File: config.mk
export PLATFORM = ihp-sg13g2
export DESIGN_NAME = alu_pipe
export DESIGN_NICKNAME = d
export VERILOG_FILES = /design/src/rtl/alu_pkg.sv /design/src/rtl/alu_mul_seq.sv /design/src/rtl/alu_pipe.sv
export SDC_FILE = /design/constraint.sdc
export NUM_CORES = 1
export LEC_CHECK = 0
export BUFFER_PORTS_ARGS = -buffer_cell sg13g2_buf_2
export CORE_ASPECT_RATIO = 1.25
export CORE_MARGIN = 22
export CORE_UTILIZATION = 61
export DETAILED_ROUTE_END_ITERATION = 16
export PLACE_DENSITY_LB_ADDON = 0.1
export SYNTH_ARGS = -nofsm -noshare
export SYNTH_HDL_FRONTEND = slang
export SYNTH_SLANG_ARGS = --single-unit
export TNS_END_PERCENT = 50
File: constraint.sdc
create_clock -name clk -period 2 [get_ports clk]
set_input_delay 0.1 -clock clk [delete_from_list [all_inputs] [get_ports clk]]
set_output_delay 0.1 -clock clk [all_outputs]
set_load 0.01 [all_outputs]
File: src/rtl/alu_pkg.sv
// Shared definitions for the pipelined ALU: opcodes, sequencer state
// encoding and the registered flag bundle.
package alu_pkg;

  localparam logic [3:0] OP_ADD = 4'd0;
  localparam logic [3:0] OP_SUB = 4'd1;
  localparam logic [3:0] OP_AND = 4'd2;
  localparam logic [3:0] OP_OR  = 4'd3;
  localparam logic [3:0] OP_XOR = 4'd4;
  localparam logic [3:0] OP_NOT = 4'd5;
  localparam logic [3:0] OP_SHL = 4'd6;
  localparam logic [3:0] OP_SHR = 4'd7;
  localparam logic [3:0] OP_SLT = 4'd8;
  localparam logic [3:0] OP_MUL = 4'd9;

  localparam logic [0:0] ST_IDLE = 1'b0;
  localparam logic [0:0] ST_BUSY = 1'b1;

  typedef struct packed {
    logic carry;
    logic zero;
    logic negative;
    logic overflow;
  } alu_flags_t;

endpackage

File: src/rtl/alu_mul_seq.sv
// Iterative shift-add multiplier: one partial product per cycle, WIDTH steps.
// product/hi_nz reflect the accumulator after the current step, so they are
// valid in the same cycle that done is high.
module alu_mul_seq
  import alu_pkg::*;
#(
  parameter int WIDTH = 8
) (
  input  logic             clk,
  input  logic             rst,
  input  logic             start,
  input  logic [WIDTH-1:0] a,
  input  logic [WIDTH-1:0] b,
  output logic             busy,
  output logic             done,
  output logic [WIDTH-1:0] product,
  output logic             hi_nz
);

  localparam int CW = $clog2(WIDTH);

  logic [0:0]         state_q, state_d;
  logic [CW-1:0]      count_q, count_d;
  logic [2*WIDTH-1:0] mcand_q, mcand_d;
  logic [2*WIDTH-1:0] acc_q, acc_d;
  logic [WIDTH-1:0]   mplier_q, mplier_d;
  logic [2*WIDTH-1:0] acc_step;
  logic               last_step;

  assign acc_step  = acc_q + (mplier_q[0] ? mcand_q : {(2*WIDTH){1'b0}});
  assign last_step = (state_q == ST_BUSY) && (count_q == CW'(WIDTH - 1));

  always_comb begin
    state_d  = state_q;
    count_d  = count_q;
    mcand_d  = mcand_q;
    mplier_d = mplier_q;
    acc_d    = acc_q;
    case (state_q)
      ST_IDLE: begin
        if (start) begin
          state_d  = ST_BUSY;
          count_d  = {CW{1'b0}};
          mcand_d  = {{WIDTH{1'b0}}, a};
          mplier_d = b;
          acc_d    = {(2*WIDTH){1'b0}};
        end else begin
          state_d  = ST_IDLE;
        end
      end
      ST_BUSY: begin
        acc_d    = acc_step;
        mcand_d  = mcand_q << 1;
        mplier_d = mplier_q >> 1;
        if (last_step) begin
          state_d = ST_IDLE;
          count_d = {CW{1'b0}};
        end else begin
          count_d = count_q + CW'(1);
        end
      end
      default: begin
        state_d = ST_IDLE;
        count_d = {CW{1'b0}};
      end
    endcase
  end

  always_ff @(posedge clk) begin
    if (rst) begin
      state_q  <= ST_IDLE;
      count_q  <= {CW{1'b0}};
      mcand_q  <= {(2*WIDTH){1'b0}};
      mplier_q <= {WIDTH{1'b0}};
      acc_q    <= {(2*WIDTH){1'b0}};
    end else begin
      state_q  <= state_d;
      count_q  <= count_d;
      mcand_q  <= mcand_d;
      mplier_q <= mplier_d;
      acc_q    <= acc_d;
    end
  end

  assign busy    = (state_q == ST_BUSY);
  assign done    = last_step;
  assign product = acc_step[WIDTH-1:0];
  assign hi_nz   = |acc_step[2*WIDTH-1:WIDTH];

endmodule

File: src/rtl/alu_pipe.sv
// Handshaked ALU: single-cycle ops registered with latency 1, MUL delegated
// to the iterative multiplier. One output register with valid/ready hold.
module alu_pipe
  import alu_pkg::*;
#(
  parameter int WIDTH = 8
) (
  input  logic             clk,
  input  logic             rst,
  input  logic             in_valid,
  output logic             in_ready,
  input  logic [WIDTH-1:0] a,
  input  logic [WIDTH-1:0] b,
  input  logic [3:0]       op,
  output logic             out_valid,
  input  logic             out_ready,
  output logic [WIDTH-1:0] result,
  output logic             carry,
  output logic             zero,
  output logic             negative,
  output logic             overflow
);

  localparam int SHW = $clog2(WIDTH);

  function automatic alu_flags_t pack_flags(input logic [WIDTH-1:0] r,
                                            input logic c, input logic v);
    alu_flags_t f;
    f.carry    = c;
    f.zero     = (r == {WIDTH{1'b0}});
    f.negative = r[WIDTH-1];
    f.overflow = v;
    return f;
  endfunction

  logic             accept, mul_start, mul_busy, mul_done, mul_hi_nz;
  logic [WIDTH-1:0] mul_product;
  logic [WIDTH-1:0] alu_res;
  logic             alu_carry, alu_ovf;
  logic [WIDTH:0]   add_full, sub_full, shl_full, shr_full;
  logic [SHW-1:0]   shamt;

  logic [WIDTH-1:0] result_q, result_d;
  alu_flags_t       flags_q, flags_d;
  logic             out_valid_q, out_valid_d;

  assign in_ready  = !rst && !mul_busy && (!out_valid_q || out_ready);
  assign accept    = in_valid && in_ready;
  assign mul_start = accept && (op == OP_MUL);

  // Extra bit on each side of the shifters captures the last bit shifted out.
  assign shamt    = b[SHW-1:0];
  assign add_full = {1'b0, a} + {1'b0, b};
  assign sub_full = {1'b0, a} - {1'b0, b};
  assign shl_full = {1'b0, a} << shamt;
  assign shr_full = {a, 1'b0} >> shamt;

  alu_mul_seq #(.WIDTH(WIDTH)) u_mul (
    .clk     (clk),
    .rst     (rst),
    .start   (mul_start),
    .a       (a),
    .b       (b),
    .busy    (mul_busy),
    .done    (mul_done),
    .product (mul_product),
    .hi_nz   (mul_hi_nz)
  );

  always_comb begin
    alu_res   = {WIDTH{1'b0}};
    alu_carry = 1'b0;
    alu_ovf   = 1'b0;
    case (op)
      OP_ADD: begin
        alu_res   = add_full[WIDTH-1:0];
        alu_carry = add_full[WIDTH];
        alu_ovf   = (a[WIDTH-1] == b[WIDTH-1]) && (add_full[WIDTH-1] != a[WIDTH-1]);
      end
      OP_SUB: begin
        alu_res   = sub_full[WIDTH-1:0];
        alu_carry = sub_full[WIDTH];
        alu_ovf   = (a[WIDTH-1] != b[WIDTH-1]) && (sub_full[WIDTH-1] != a[WIDTH-1]);
      end
      OP_AND: alu_res = a & b;
      OP_OR:  alu_res = a | b;
      OP_XOR: alu_res = a ^ b;
      OP_NOT: alu_res = ~a;
      OP_SHL: begin
        alu_res   = shl_full[WIDTH-1:0];
        alu_carry = shl_full[WIDTH];
      end
      OP_SHR: begin
        alu_res   = shr_full[WIDTH:1];
        alu_carry = shr_full[0];
      end
      OP_SLT: alu_res = {{(WIDTH-1){1'b0}}, ($signed(a) < $signed(b))};
      default: alu_res = {WIDTH{1'b0}};
    endcase
  end

  // A MUL completion can never coincide with an accept: in_ready is low while busy.
  always_comb begin
    result_d    = result_q;
    flags_d     = flags_q;
    out_valid_d = out_valid_q;
    if (mul_done) begin
      result_d    = mul_product;
      flags_d     = pack_flags(mul_product, mul_hi_nz, 1'b0);
      out_valid_d = 1'b1;
    end else if (accept && !mul_start) begin
      result_d    = alu_res;
      flags_d     = pack_flags(alu_res, alu_carry, alu_ovf);
      out_valid_d = 1'b1;
    end else if (out_ready) begin
      out_valid_d = 1'b0;
    end else begin
      out_valid_d = out_valid_q;
    end
  end

  always_ff @(posedge clk) begin
    if (rst) begin
      result_q    <= {WIDTH{1'b0}};
      flags_q     <= '0;
      out_valid_q <= 1'b0;
    end else begin
      result_q    <= result_d;
      flags_q     <= flags_d;
      out_valid_q <= out_valid_d;
    end
  end

  assign out_valid = out_valid_q;
  assign result    = result_q;
  assign carry     = flags_q.carry;
  assign zero      = flags_q.zero;
  assign negative  = flags_q.negative;
  assign overflow  = flags_q.overflow;

endmodule

==> results.cfg <==
[floorplanning]
die_y_um = 192
core_area_um2 = 17000
initial_core_util = 0.629
n_tap_cell = 0
die_width_um = 162
fp.dieArea_um2 = 31100
rows = 38
io_pins = 38

[routing]
via_per_inst = 6.94
drc = 0
drtPass1Iterations = 5
drt_wl_total_mm = 26.0
drt-initial-drc-count = 712
ant_nets = 0
vias = 6966
wl_per_cell_um = 25.9

[sta]
holdWs_ns = 0.0294
finalSetupViolations = 0
min_period_ns = 1.95
clock_skew_ns = 0.00580
post-route-period-util = 0.976
drv_fanout = 1
tns_ns = 0
slew_headroom = 0.814
hold_viol = 0
rsz0062_at_grt = false
tightest_slew_ns = 0.465
max_freq_ghz = 0.512
finalMaxSlewViolations = 0

[setup_path]
worstPathArrival_ns = 2.12
start_kind = register
crit_type = reg -> reg
crit_required_ns = 2.17
r2r_setup_slack_ns = 0.05
cp-end-kind = register
cp_max_fo = 8

[final_layout]
syn2layout_area_growth_pct = 14.3
n_antenna_cell = 0
fillers = 903
drive_gt1_frac = 0.0657
final_nets = 1023
instances_no_fill = 1004

[cts]
cts.sinks = 57
h-tree-depth = 4
cts_tree = done
clk_latency_ns = 0.29
path_clk_slew_ns = 0.03
root_buffer = buf_8
numCtsBuffers = 17
holdBufCountCts = 0
clk_path_buf_depth = 2

[logic_synthesis]
synth_xor_xnor_area_share = 0.0544
synth_comb_area_leader = simple AND/OR/NAND/NOR gates
ys_ff_latch = 57
synth_compound_area_frac = 0.241
synth-simple-area-share = 0.304
seq_area_frac_synth = 0.262
avgSynthCellArea_um2 = 12.2
yosysWarnings = 1
syn_area_um2 = 10700
yosysUniqueCellTypes = 35
postSynthCellCount = 871
muxShareOfSynthArea = 0.0430

[global_route]
grtUsageTotal = 0.113
grt_pass1_vias = 6387
grt_start_max_net_pins = 17
grt_pass1_wl_mm = 41.1
antenna_found_initial = 0
grt-ovfl-total = 0

[power_and_ir_drop]
p_leak_nw = 351
power_density_nw_per_um2 = 298
ir_worst_vdd_mv = 7.57

[placement]
io_buffers = 37
place_hpwl_mm = 20.3
routabilityCongestion = 0.509
dp_cells = 972

[run]
maxCapViolCount = 0

[run_status]
status = finished, violations left
violations = max-fanout violations

[hold_path]
hold_path_class = in -> reg
[per-stage QoR]
stage / util / setup slack (ns) / cell area [um2] / power, mW
final: 0.719 / 0.0475 / 12200 / 3.63
after global routing: 0.719 / 0.00369 / 12200 / 3.74
after CTS: 0.715 / 0.0138 / 12100 / 3.65
after detailed placement: 0.668 / 0.0177 / 11300 / 1.98
after global placement: 0.668 / 0.0932 / 11300 / 1.97
after floorplan: - / 0.276 / 11100 / 1.87
[cell type report]
cell class                 instances  area [um2]  area share
multi-input combinational        683        6850       0.562
inverter                          36         198      0.0162
sequential                        57        2790       0.229
clock inverter                     7        38.1     0.00313
clock buffer                      17         749      0.0615
timing repair buffer             147        1140      0.0939
tie                               57         414      0.0339
[logic make-up (layout without fill, tap and decap cells)]
group                  count (synthesis)  after routing
AO/OA/AOI/OAI                        248            248
XOR/XNOR                              40             40
buffers and inverters                130            207
flip-flops                            57             57
multiplexers                          22             22
other                                  1             57
AND/OR/NAND/NOR                      373            373
[synth_stat cells]
cell      count  share of area
a21o_1       11          0.013
mux4_1        3          0.011
mux2_1       19          0.032
buf_8         5          0.011
buf_2         9         0.0077
nor4_1        8         0.0082
inv_1        35          0.018
and2_1       21          0.018
or2_1         8         0.0068
nand2b_1     16          0.014
nand2b_2      1         0.0014
nor3_1       30          0.026
nand3_1      39          0.033
xnor2_1      28          0.038
a21oi_1      70          0.060
a221oi_1     33          0.045
buf_1        74          0.050
xor2_1       12          0.016
and4_1        2         0.0027
or4_1         4         0.0054
or3_1         8         0.0095
nand2_1      81          0.055
a22oi_1      54          0.055
tiehi         1        0.00068
nor2b_1      34          0.029
nand4_1      11          0.011
nor4_2        3         0.0061
o21ai_1      80          0.068
buf_4         6         0.0082
and3_1        4         0.0048
inv_2         1        0.00068
nand2_2       1         0.0010
nor2_1       96          0.065
dfrbpq_1     57           0.26
nand3b_1      6         0.0071
[placed cells by master (no fill, tap or decap), types with 10 or more instances in the layout]
master,count
nand4_1,11
buf_2,39
a21oi_1,70
buf_16,16
nor2b_1,34
o21ai_1,80
and2_1,21
nor2_1,96
nand2_1,80
a22oi_1,54
inv_1,42
tiehi,57
buf_1,107
xnor2_1,28
a221oi_1,33
mux2_1,19
nand2b_1,16
a21o_1,10
nand3_1,39
dfrbpq_1,56
nor3_1,30
xor2_1,12
[flip-flops by register name, indices dropped and copies added (netlist names)]
register	count
negative	1
u_mul.busy	1
u_mul.acc_q	16
u_mul.mcand_q	16
out_valid	1
overflow	1
carry	1
zero	1
result	8
u_mul.mplier_q	8
u_mul.count_q	3
[path summary, 6_finish.rpt]
| check | to | cells after the start | startpoint |
|---|---|---|---|
| worst max register to register | carry | 10 | u_mul.acc_q[8] |
| worst min register to register | u_mul.mplier_q[5] | 2 | u_mul.mplier_q[5] |
| worst max-delay path | carry | 10 | u_mul.acc_q[8] |
| worst min-delay path | u_mul.mplier_q[4] | 3 | b[4] |
[timing repair]
item	4_1_cts	5_1_grt
gates resized for setup	0	3
setup buffers	0	8
setup endpoints to repair	0	7
[metal layers]
layer	GRT usage	routed length, um	vias up
Metal1	-	-	3320
Metal2	0.326	13800	3179
Metal3	0.141	9360	465
Metal4	0.0100	2890	2
Metal5	0	2	-
[worst max-delay path: stages (launching register included)]
cell	delay [ns]
dfrbpq_1	0.26
buf_1	0.17
nor2_1	0.06
nor3_1	0.10
and3_1	0.22
a221oi_1	0.11
nor4_2	0.21
mux2_1	0.23
or4_1	0.24
o21ai_1	0.14
a21oi_1	0.09
[power breakdown]
group	switching (mW)	internal [mW]
sequential	0.00935	1.57
clock	0.454	1.20
combinational	0.250	0.146
total	0.713	2.92
Note: power is estimated with default switching activity, not from simulation.
